--- src/rtl/apb_master_arbiter.sv ---
// apb_master_arbiter: round-robin arbiter that shares one APB register-file
// slave between NREQ local requesters. It runs one APB transfer at a time,
// spends an extra cycle capturing read data (the slave registers prdata one
// cycle after ACCESS), and rejects out-of-map or unaligned addresses locally.
module apb_master_arbiter #(
    parameter int          NREQ     = 2,
    parameter logic [31:0] MAX_ADDR = 32'h10
) (
    input  logic                 pclk,
    input  logic                 presetn,
    input  logic [NREQ-1:0]      req_valid,
    input  logic [NREQ-1:0]      req_write,
    input  logic [NREQ*32-1:0]   req_addr,
    input  logic [NREQ*32-1:0]   req_wdata,
    output logic [NREQ-1:0]      req_ready,
    output logic [NREQ-1:0]      rsp_valid,
    output logic [31:0]          rsp_rdata,
    output logic                 rsp_err,
    output logic                 busy,
    output logic [31:0]          paddr,
    output logic [31:0]          pwdata,
    output logic                 psel,
    output logic                 penable,
    output logic                 pwrite,
    input  logic [31:0]          prdata
);

    localparam int IDW = (NREQ > 1) ? $clog2(NREQ) : 1;

    typedef enum logic [2:0] {
        IDLE   = 3'd0,
        SETUP  = 3'd1,
        ACCESS = 3'd2,
        RCAP   = 3'd3,
        RESP   = 3'd4
    } state_t;

    state_t           r_state;
    state_t           w_next;
    logic [IDW-1:0]   r_last;
    logic [IDW-1:0]   r_id;
    logic             r_write;
    logic             r_err;
    logic [31:0]      r_paddr;
    logic [31:0]      r_pwdata;
    logic [31:0]      r_rdata;

    logic [IDW-1:0]   w_winner;
    logic             w_found;
    logic             w_accept;
    logic             w_legal;
    logic             w_write;
    logic [31:0]      w_addr;
    logic [31:0]      w_wdata;

    // Round-robin pick: lowest requester above the last grant, else lowest overall.
    always_comb begin
        // NOTE: every signal written here gets a default first, so no latch is inferred.
        w_found  = 1'b0;
        w_winner = r_last;
        // Descending scans make the last hit the lowest index; the second scan
        // (requesters above the last grant) overrides the wrap-around scan.
        for (int i = NREQ - 1; i >= 0; i--) begin
            if (req_valid[i] && (IDW'(i) <= r_last)) begin
                w_found  = 1'b1;
                w_winner = IDW'(i);
            end
        end
        for (int i = NREQ - 1; i >= 0; i--) begin
            if (req_valid[i] && (IDW'(i) > r_last)) begin
                w_found  = 1'b1;
                w_winner = IDW'(i);
            end
        end
    end

    // Select the winner's payload and classify its address.
    always_comb begin
        w_addr  = '0;
        w_wdata = '0;
        w_write = 1'b0;
        for (int i = 0; i < NREQ; i++) begin
            if (IDW'(i) == w_winner) begin
                w_addr  = req_addr[i*32 +: 32];
                w_wdata = req_wdata[i*32 +: 32];
                w_write = req_write[i];
            end
        end
        w_legal  = (w_addr <= MAX_ADDR) && (w_addr[1:0] == 2'b00);
        w_accept = (r_state == IDLE) && presetn && w_found;
    end

    // Next-state sequencing of the APB phases.
    always_comb begin
        w_next = r_state;
        case (r_state)
            IDLE:    if (w_accept) w_next = w_legal ? SETUP : RESP;
            SETUP:   w_next = ACCESS;
            ACCESS:  w_next = r_write ? RESP : RCAP;
            RCAP:    w_next = RESP;
            RESP:    w_next = IDLE;
            default: w_next = IDLE;
        endcase
    end

    // State, grant pointer, latched request and response data registers.
    always_ff @(posedge pclk) begin
        // NOTE: sequential state uses non-blocking assignments so every register
        // samples the pre-edge values of the others.
        if (!presetn) begin
            r_state  <= IDLE;
            r_last   <= IDW'(NREQ - 1);
            r_id     <= '0;
            r_write  <= 1'b0;
            r_err    <= 1'b0;
            r_paddr  <= '0;
            r_pwdata <= '0;
            r_rdata  <= '0;
        end else begin
            r_state <= w_next;
            if (w_accept) begin
                r_last  <= w_winner;
                r_id    <= w_winner;
                r_write <= w_write;
                r_err   <= !w_legal;
                // Rejected requests never reach the bus, so paddr/pwdata keep
                // the last legal transfer's values.
                if (w_legal) begin
                    r_paddr  <= w_addr;
                    r_pwdata <= w_wdata;
                end
            end
            // rsp_rdata changes only on entry to RESP: captured data for a
            // read, zero for a write or an address error.
            if (r_state == RCAP) begin
                r_rdata <= prdata;
            end else if (w_next == RESP) begin
                r_rdata <= '0;
            end
        end
    end

    // Decode bus, handshake and response outputs from state and pointers.
    always_comb begin
        req_ready = '0;
        rsp_valid = '0;
        for (int i = 0; i < NREQ; i++) begin
            req_ready[i] = w_accept && (IDW'(i) == w_winner);
            rsp_valid[i] = (r_state == RESP) && (IDW'(i) == r_id);
        end
        psel      = (r_state == SETUP) || (r_state == ACCESS);
        penable   = (r_state == ACCESS);
        pwrite    = psel && r_write;
        busy      = (r_state != IDLE);
        rsp_err   = (r_state == RESP) && r_err;
        rsp_rdata = r_rdata;
        paddr     = r_paddr;
        pwdata    = r_pwdata;
    end

endmodule

--- config.mk ---
export PLATFORM = ihp-sg13g2
export DESIGN_NAME = apb_master_arbiter
export DESIGN_NICKNAME = d
export VERILOG_FILES = /design/src/rtl/apb_master_arbiter.sv
export SDC_FILE = /design/constraint.sdc
export NUM_CORES = 1
export LEC_CHECK = 0
export BUFFER_PORTS_ARGS = -buffer_cell sg13g2_buf_4
export CAP_MARGIN = 20
export CORE_ASPECT_RATIO = 0.5
export CORE_MARGIN = 18
export CORE_UTILIZATION = 45
export CTS_CLUSTER_DIAMETER = 80
export DETAILED_ROUTE_END_ITERATION = 6
export PLACE_DENSITY_LB_ADDON = 0.08
export REMOVE_ABC_BUFFERS = 1
export SYNTH_ARGS = -nofsm -noshare
export SYNTH_HDL_FRONTEND = slang
export SYNTH_SLANG_ARGS = --single-unit
--- constraint.sdc ---
create_clock -name pclk -period 3.3 [get_ports pclk]
set_input_delay 0.66 -clock pclk [delete_from_list [all_inputs] [get_ports pclk]]
set_output_delay 0.66 -clock pclk [all_outputs]
set_load 0.005 [all_outputs]
==> metrics.yaml, run 1 <==
synth_cell_types: 31
relSlewSlack_pct: 80.3
leakagePower_nw: 520
dr_wl_metal4_um: 252
root_buffer: "buf_8"
clk_latency_ps: 300
grt_max_degree: 17
min_path_cells: 1
hold_buffers: 0
seq_area_frac_synth_pct: 51.6
area_delta_synth_final_pct: 54.2
internal-power_w: 0.00258
core_um2: 21200
tightest_slew_ps: 493
via_per_inst: 5.02
post_cts_resized: 0
portBuffers: 270
pin_count: 271
dp.final_hpwl_um: 20700
clockBufferDepth: 2
diodes: 0
path_clk_slew_ps: 30
gr-usage-metal2_pct: 25.5
rsz0062_at_grt: "false"
power_frac_clock_pct: 36.4
h-tree-depth: 4
rrSetupSlack_ps: 1520
clock_sinks: 103
top_usage_layer: "Metal2"
fp.dieArea_um2: 34300
critical_path_required_ps: 2640
p_sw_share_pct: 15.5
wirelength_um: 24500
outcome: "complete, but fails checks"
antenna_found_initial: 0
drive_gt1_share_pct: 36.2
ant_nets: 0
drv_fanout: 1
end_kind: "output port"
cp-startpoint: "req_valid[1]"
grt_use_metal3_pct: 13.5
grt_pass1_vias: 4928
drv_slew: 0
start_util_pct: 46.1
wl_metal2_um: 14900
cts_tree: "done"
gp_congestion: 0.549
drtPass1Iterations: 6
metal4_usage_pct: 0
wl_per_cell_um: 27.3
rr_worst_depth: 6
power.share.sequential_pct: 55.5
postCtsSetupRepairBufs: 0
max_freq_ghz: 0.426
comb_power_share_pct: 8.1
grt_use_total_pct: 9.42
min_period_ps: 2340
drc_errors: 0
grt_pass1_wl_um: 36400
synthCells: 490
design_area_um2: 15100
hold_path.class: "register to register"
synth_warnings: 1
setup_violations: 0
netlist_area_um2: 9780
first_iter_violations: 211
critical_path_arrival_ps: 1680
r2r_end: "pwdata[9]"
irDropWorstVdd_v: 0.00402
finalHoldViolCount: 0
taps: 0
max_cap_violations: 0
rows: 27
cts_buffers: 17
wl_metal3_um: 9360
setup_tns_ps: 0
regArea_um2: 5050
die_x_um: 245
path_max_fanout: 6
post_dp_cell_area_um2: 14300
fill_cells: 965
synth-main-ff-cell: "dfrbpq_1"
violations: "max-fanout violations"
syn_avg_cell_area_um2: 20.0
timing.final.crit_share_pct: 71.1
vias: 4515
skew_ps: 7.75
criticalPathCategory: "input port to output port"
grt_overflow: 0
power.switching_w: 0.000474
synth_seq_cells: 103
final_nets: 1058
powerDensity_nw_per_um2: 203
crit_end: "req_ready[0]"
die_y_um: 140
multi_input_area_um2: 4150
cp-start-kind: "input port"
reg2reg_from: "r_state[0]"
[power by group through the flow]
stage | clock network (W) | registers [W] | logic, W
2_1_floorplan | 0 | 0.00171 | 0.0000957
3_3_place_gp | 0 | 0.00171 | 0.000242
3_5_place_dp | 0 | 0.00171 | 0.000245
4_1_cts | 0.00114 | 0.00170 | 0.000246
5_1_grt | 0.00119 | 0.00170 | 0.000268
6_report | 0.00111 | 0.00170 | 0.000246
[sequential cells by signal, summed over array words and instances, names as in the netlist]
name / cells
r_write: 1
r_state: 3
r_id: 1
pwdata: 32
r_last: 1
paddr: 32
rsp_rdata: 32
r_err: 1
[worst max-delay path, cell delays in order]
cell     delay, ps
buf_4           70
o21ai_1         90
nor4_1         400
inv_1          250
nor2_1         110
buf_4          110
[worst min path at each step]
stage / start / endpoint / slack, ps
final: paddr[28] / paddr[28] / 280
after global routing: paddr[12] / paddr[12] / 290
after CTS: paddr[28] / paddr[28] / 280
after detailed placement: paddr[22] / paddr[22] / 270
after global placement: paddr[14] / paddr[14] / 270
after floorplan: paddr[0] / paddr[0] / 270
[final cells by class]
class | count | share of cell area, %
clock buffer | 17 | 4.97
clock inverter | 9 | 0.325
inverter | 5 | 0.180
multi-input combinational | 337 | 27.5
sequential | 103 | 33.5
tie | 103 | 4.96
timing repair buffer | 325 | 28.6
[routing by layer]
metal / vias to the layer above / share of wire [%]
Metal5: - / 0
Metal4: 0 / 1.0
Metal3: 35 / 38
Metal2: 1982 / 61
Metal1: 2498 / -
[stage by stage]
| stage | hold WS, ps | total power [W] | utilization, % | cells | worst slack, ps |
|---|---|---|---|---|---|
| 5_1_grt | 293 | 0.00315 | 71.1 | 899 | 909 |
| 3_3_place_gp | 271 | 0.00195 | 67.3 | 873 | 1060 |
| 4_1_cts | 282 | 0.00308 | 71.1 | 899 | 1010 |
| 2_1_floorplan | 267 | 0.00181 | - | 548 | -1150 |
| 6_report | 278 | 0.00306 | 71.1 | 899 | 955 |
| 3_5_place_dp | 272 | 0.00196 | 67.3 | 873 | 1020 |
[placed cells by master (no fill, tap or decap), types with 2 or more instances in the layout]
cell | Yosys | final
buf_4 | 5 | 270
dfrbpq_1 | 103 | 103
tiehi | 1 | 103
and2_1 | 77 | 77
mux2_1 | 72 | 72
buf_1 | 20 | 55
nand2b_1 | 36 | 36
a22oi_1 | 32 | 32
a21oi_2 | 31 | 31
and3_1 | 29 | 29
buf_16 | 3 | 16
inv_1 | 5 | 14
nor2_1 | 10 | 10
nor4_1 | 7 | 7
nand2_1 | 7 | 7
nor4_2 | 6 | 6
a21oi_1 | 5 | 5
nor2b_1 | 4 | 4
o21ai_1 | 4 | 4
nor3_1 | 4 | 4
and4_1 | 3 | 3
nand4_1 | 2 | 2
a21o_1 | 2 | 2
[synthesized netlist by cell type (2+ instances only)]
cell	instances	area [µm²]
nand2_1	7	50.8
o21ai_1	4	36.3
a21oi_1	5	45.4
buf_8	4	94.3
inv_1	5	27.2
dfrbpq_1	103	5050
nand4_1	2	21.8
a21o_1	2	25.4
and2_1	77	699
nand2b_1	36	327
nor4_1	7	76.2
buf_4	5	72.6
nor2b_1	4	36.3
buf_2	12	109
nor2_1	10	72.6
and4_1	3	43.5
buf_1	20	145
mux2_1	72	1310
nor4_2	6	131
a21oi_2	31	450
and3_1	29	368
buf_16	3	136
a22oi_1	32	347
nor3_1	4	36.3
[logic make-up after synthesis]
kind of cell           after synthesis  share of synthesized area, %
other                                1                        0.0742
buffers and inverters               49                          5.97
AO/OA/AOI/OAI                       75                          9.39
flip-flops                         103                          51.6
multiplexers                        72                          13.4
AND/OR/NAND/NOR                    189                          19.5
XOR/XNOR                             1                         0.148
(Power assumes the default switching activity.)
==> inputs of run 2 (changes only) <==
CORE_UTILIZATION = 44   (was 45)
clock period = 2.05 ns   (was 3.3 ns; I/O delays follow)
==> run 2 against run 1 <==
The run still ends with max-fanout violations unresolved. Global-route usage fell by 0.14 points. First-iteration DRC count is 15% lower. Clock skew is 1.8 ps lower. Register-to-register slack lost 1000 ps. Non-clock buffer count is 4 higher. Worst hold slack about the same. Critical path type is now register to output port. Largest cell class unchanged. Largest power group unchanged.
==> metrics.yaml, run 2 (synthesized netlist as in run 1, its figures left out) <==
max_freq_ghz: 0.589
grt_pass1_wl_um: 36300  # -0.24%
taps: 0  # unchanged
vias: 4484  # -0.69%
portBuffers: 270  # unchanged
final_nets: 1062  # +0.38%
grt_use_total_pct: 9.28  # -0.14 points
die_x_um: 247  # +0.96%
clock_sinks: 103  # unchanged
clockBufferDepth: 2  # unchanged
drv_fanout: 1  # unchanged
slowest_stage: "buf_1"
path_max_fanout: 8  # +2
cts_buffers: 17  # unchanged
cts_tree: "done"
layout_commonest_cell: "buf_4"
post_cts_resized: 0  # unchanged
fill_cells: 983  # +1.9%
path_clk_slew_ps: 30  # about the same
end_kind: "output port"
drc_errors: 0  # unchanged
ant_nets: 0  # unchanged
pin_count: 271  # unchanged
grt_pass1_vias: 4984  # +1.1%
diodes: 0  # unchanged
powerDensity_nw_per_um2: 324  # +60%
outcome: "complete, but fails checks"
postCtsSetupRepairBufs: 0  # unchanged
root_buffer: "buf_8"
drive_gt1_share_pct: 37.0  # +0.84 points
worstPathCellList: "nand2b_1, nand2_2, buf_1, nand2_1, inv_1, buf_4"
area_delta_synth_final_pct: 55.0
via_per_inst: 4.97  # -1.1%
setup_violations: 0  # unchanged
violations: "max-fanout violations"
critical_path_arrival_ps: 1290  # -390 ps
fin_cells: 903  # +0.44%
grt_max_degree: 17  # unchanged
cp-start-kind: "register"
post_dp_cell_area_um2: 14400  # +0.53%
dpl.cell_count: 877  # +0.46%
setup_tns_ps: 0  # unchanged
wl_per_cell_um: 27.1  # -0.56%
hold_path.class: "register to register"
crit_path_max_incr_delay_ps: 240  # -160 ps
first_iter_violations: 179  # -15%
die_y_um: 141  # +0.84%
critical_path_required_ps: 1640  # -1000 ps
design_area_um2: 15200  # +0.51%
h-tree-depth: 4  # unchanged
rows: 27  # unchanged
antenna_found_initial: 0  # unchanged
final_cell_mix: "buf_4, dfrbpq_1, tiehi, and2_1, mux2_1"
relSlewSlack_pct: 87.2  # +6.8 points
timing.final.crit_share_pct: 82.8
core_um2: 21500  # +1.2%
tightest_slew_ps: 322  # -171 ps
rrSetupSlack_ps: 500  # -1020 ps
start_util_pct: 45.6  # -0.53 points
wirelength_um: 24500  # -0.12%
dp.final_hpwl_um: 20900  # +0.67%
leakagePower_nw: 531  # +2.1%
hold_buffers: 0  # unchanged
grt_overflow: 0  # unchanged
cp_top_family: "simple AND/OR/NAND/NOR gates"
fp.dieArea_um2: 34900  # +1.8%
holdWs_ps: 278  # +0.0130 ps
criticalPathCategory: "register to output port"
rsz0062_at_grt: "false"
gp_congestion: 0.570  # +3.7%
skew_ps: 5.93  # -1.83 ps
clk_latency_ps: 300  # about the same
max_cap_violations: 0  # unchanged
finalHoldViolCount: 0  # unchanged
drv_slew: 0  # unchanged
min_period_ps: 1700
drtPass1Iterations: 4  # -2
path_buf_inv: 3  # unchanged
irDropWorstVdd_v: 0.0128  # +220%
run 2: cell count changes in the layout (fill, tap and decap cells not counted):
cell   previous run  this run
buf_1            55        50
buf_2             0         5
buf_4           270       273
buf_8             1         2
run 2: path summary, 6_finish.rpt:
path	end	start	cells past startpoint
setup reg to reg	pwdata[1]	r_last	7
setup / recovery	req_ready[1]	r_last	6
hold / removal	paddr[25]	paddr[25]	1
hold reg to reg	paddr[25]	paddr[25]	1
run 2: cell type report:
cell class                      instances  area, µm²  area share [%]
Sequential cell                       103       5050            33.3
Clock inverter                          9       49.0           0.323
Inverter                                5       27.2           0.180
Timing Repair Buffer                  329       4390            29.0
Tie cell                              103        748            4.93
Clock buffer                           17        749            4.94
Multi-Input combinational cell        337       4150            27.3
run 2: metrics by stage:
step / util, % / setup WS, ps / total power [W]
global route: 70.6 / 177 / 0.00506
floorplan: - / -2150 / 0.00291
detailed placement: 66.9 / 189 / 0.00315
finish: 70.6 / 352 / 0.00491
CTS: 70.6 / 307 / 0.00495
global placement: 66.9 / 209 / 0.00315
run 2: metal layers:
layer,global-route usage [%],wire [µm]
Metal4,0,220
Metal5,0,0
Metal2,25.6,14900
Metal3,13.2,9360
run 2: where the power goes:
part / total [W] / internal (W) / switching (W)
registers: 0.00273 / 0.00273 / 0.00000452
clock network: 0.00178 / 0.00118 / 0.000597
logic: 0.000399 / 0.000249 / 0.000150
total: 0.00491 / 0.00416 / 0.000751
==> inputs of run 3 (changes only) <==
clock period = 1.4 ns   (was 2.05 ns; I/O delays follow)
==> run 3 against run 2 <==
The run still ends with max-fanout violations unresolved. Sequential power grew 47%. Worst hold slack lost 30 ps. Via count grew 2.4%.
==> metrics.yaml, run 3 (synthesized netlist as in run 1, its figures left out) <==
grt_overflow: 0  # unchanged
h-tree-depth: 4  # unchanged
clk_latency_ps: 290  # about the same
r2r_end: "paddr[3]"
area_delta_synth_final_pct: 59.4
cts_buffers: 17  # unchanged
drv_fanout: 1  # unchanged
drc_errors: 0  # unchanged
hold_path.class: "input port to register"
layout_commonest_cell: "buf_4"
tightest_slew_ps: 250  # -72.5 ps
grt_use_total_pct: 9.47  # +0.19 points
violations: "max-fanout violations"
pin_count: 271  # unchanged
power.share.sequential_pct: 55.5  # about the same
critical_path_required_ps: 1120  # -520 ps
p_sw_share_pct: 15.2  # -0.12 points
drv_slew: 0  # unchanged
skew_ps: 9.27  # +3.34 ps
path_clk_slew_ps: 30  # about the same
taps: 0  # unchanged
fp.dieArea_um2: 34900  # unchanged
timing.final.crit_share_pct: 94.5
max_freq_ghz: 0.756
criticalPathCategory: "register to output port"
relSlewSlack_pct: 90.0  # +2.9 points
setup_violations: 0  # unchanged
finalHoldViolCount: 0  # unchanged
power.switching_w: 0.00110  # +46%
diodes: 0  # unchanged
worstHoldStart: "prdata[30]"
drtPass1Iterations: 4  # unchanged
postLayoutCoreUtil_pct: 72.7  # +2.0 points
reg2reg_from: "r_last"
die_y_um: 141  # unchanged
hold_end: "rsp_rdata[30]"
hold_buffers: 0  # unchanged
cts_tree: "done"
vias: 4590  # +2.4%
cp-start-kind: "register"
final_nets: 1090  # +2.6%
via_per_inst: 4.93  # -0.71%
die_x_um: 247  # unchanged
grt_pass1_vias: 5099  # +2.3%
root_buffer: "buf_8"
cp-startpoint: "r_state[2]"
clockBufferDepth: 2  # unchanged
grt_pass1_wl_um: 37300  # +2.6%
grt_max_degree: 17  # unchanged
ant_nets: 0  # unchanged
gp_congestion: 0.559  # -1.8%
final_cell_mix: "buf_4, tiehi, dfrbpq_1, and2_1, mux2_1"
path_max_fanout: 6  # -2
min_period_ps: 1320
rrSetupSlack_ps: 100  # -400 ps
rows: 27  # unchanged
comb_power_share_pct: 8.6  # +0.5 points
max_cap_violations: 0  # unchanged
wl_per_cell_um: 26.9  # -0.75%
min_path_cells: 4  # +3
internal-power_w: 0.00612  # +47%
portBuffers: 270  # unchanged
drive_gt1_share_pct: 38.9  # +1.9 points
antenna_found_initial: 0  # unchanged
power_frac_clock_pct: 35.9  # -0.3 points
leakagePower_nw: 524  # -1.3%
wirelength_um: 25100  # +2.3%
irDropWorstVdd_v: 0.0123  # -3.9%
clock_sinks: 103  # unchanged
critical_path_arrival_ps: 1040  # -250 ps
setup_tns_ps: 0  # unchanged
powerDensity_nw_per_um2: 462  # +43%
start_util_pct: 45.6  # unchanged
core_um2: 21500  # unchanged
outcome: "complete, but fails checks"
dp.final_hpwl_um: 21300  # +1.9%
first_iter_violations: 149  # -17%
end_kind: "output port"
rr_worst_depth: 9  # +2
-- run 3: worst max-delay path: stages (launching register included) --
cell and delay, ps:
dfrbpq_1 220, nor4_2 190, buf_2 140, inv_1 40, nor2_1 70, buf_4 100
-- run 3: stage by stage --
stage	worst slack, ps	hold WS [ps]	cells	total power, W	area (µm²)
2_1_floorplan	-2670	267	548	0.00426	9970
3_3_place_gp	-190	272	901	0.00463	14700
3_5_place_dp	-183	274	901	0.00464	14700
4_1_cts	4.95	225	927	0.00726	15500
5_1_grt	-5.19	229	931	0.00743	15600
6_report	77.6	248	931	0.00721	15600
-- run 3: final cells by class --
type | instances | area (µm²)
repair buffers | 357 | 4810
flip-flops and latches | 103 | 5050
inverters | 5 | 27.2
multi-input cells | 337 | 4160
clock buffers | 17 | 749
clock inverters | 9 | 49.0
fillers | 908 | 5860
tie cells | 103 | 748
-- run 3: per-layer routing --
metal	wire length (µm)	global-route usage, %
Metal5	3	0
Metal2	15500	26.3
Metal3	9320	13.3
Metal4	246	0.0259
-- run 3: worst max-delay path by stage --
stage	endpoint	slack (ps)
after detailed placement	paddr[25]	-180
after global routing	req_ready[1]	-5
after global placement	paddr[19]	-190
final	req_ready[0]	80
after CTS	req_ready[0]	5
after floorplan	paddr[2]	-2670
-- run 3: repair_timing --
| item | in CTS | in global routing |
|---|---|---|
| endpoints found under the hold margin | 0 | 0 |
| setup endpoints to repair | 2 | 47 |
| gates resized for setup | 4 | 10 |
| setup buffers | 0 | 4 |
| pin swaps | 0 | 2 |
-- run 3: power groups by stage --
stage | Sequential [W] | Combinational [W] | Clock [W]
after global routing | 0.00400 | 0.000673 | 0.00276
after global placement | 0.00404 | 0.000596 | 0
after CTS | 0.00400 | 0.000614 | 0.00265
after detailed placement | 0.00404 | 0.000605 | 0
final | 0.00400 | 0.000620 | 0.00259
after floorplan | 0.00403 | 0.000225 | 0
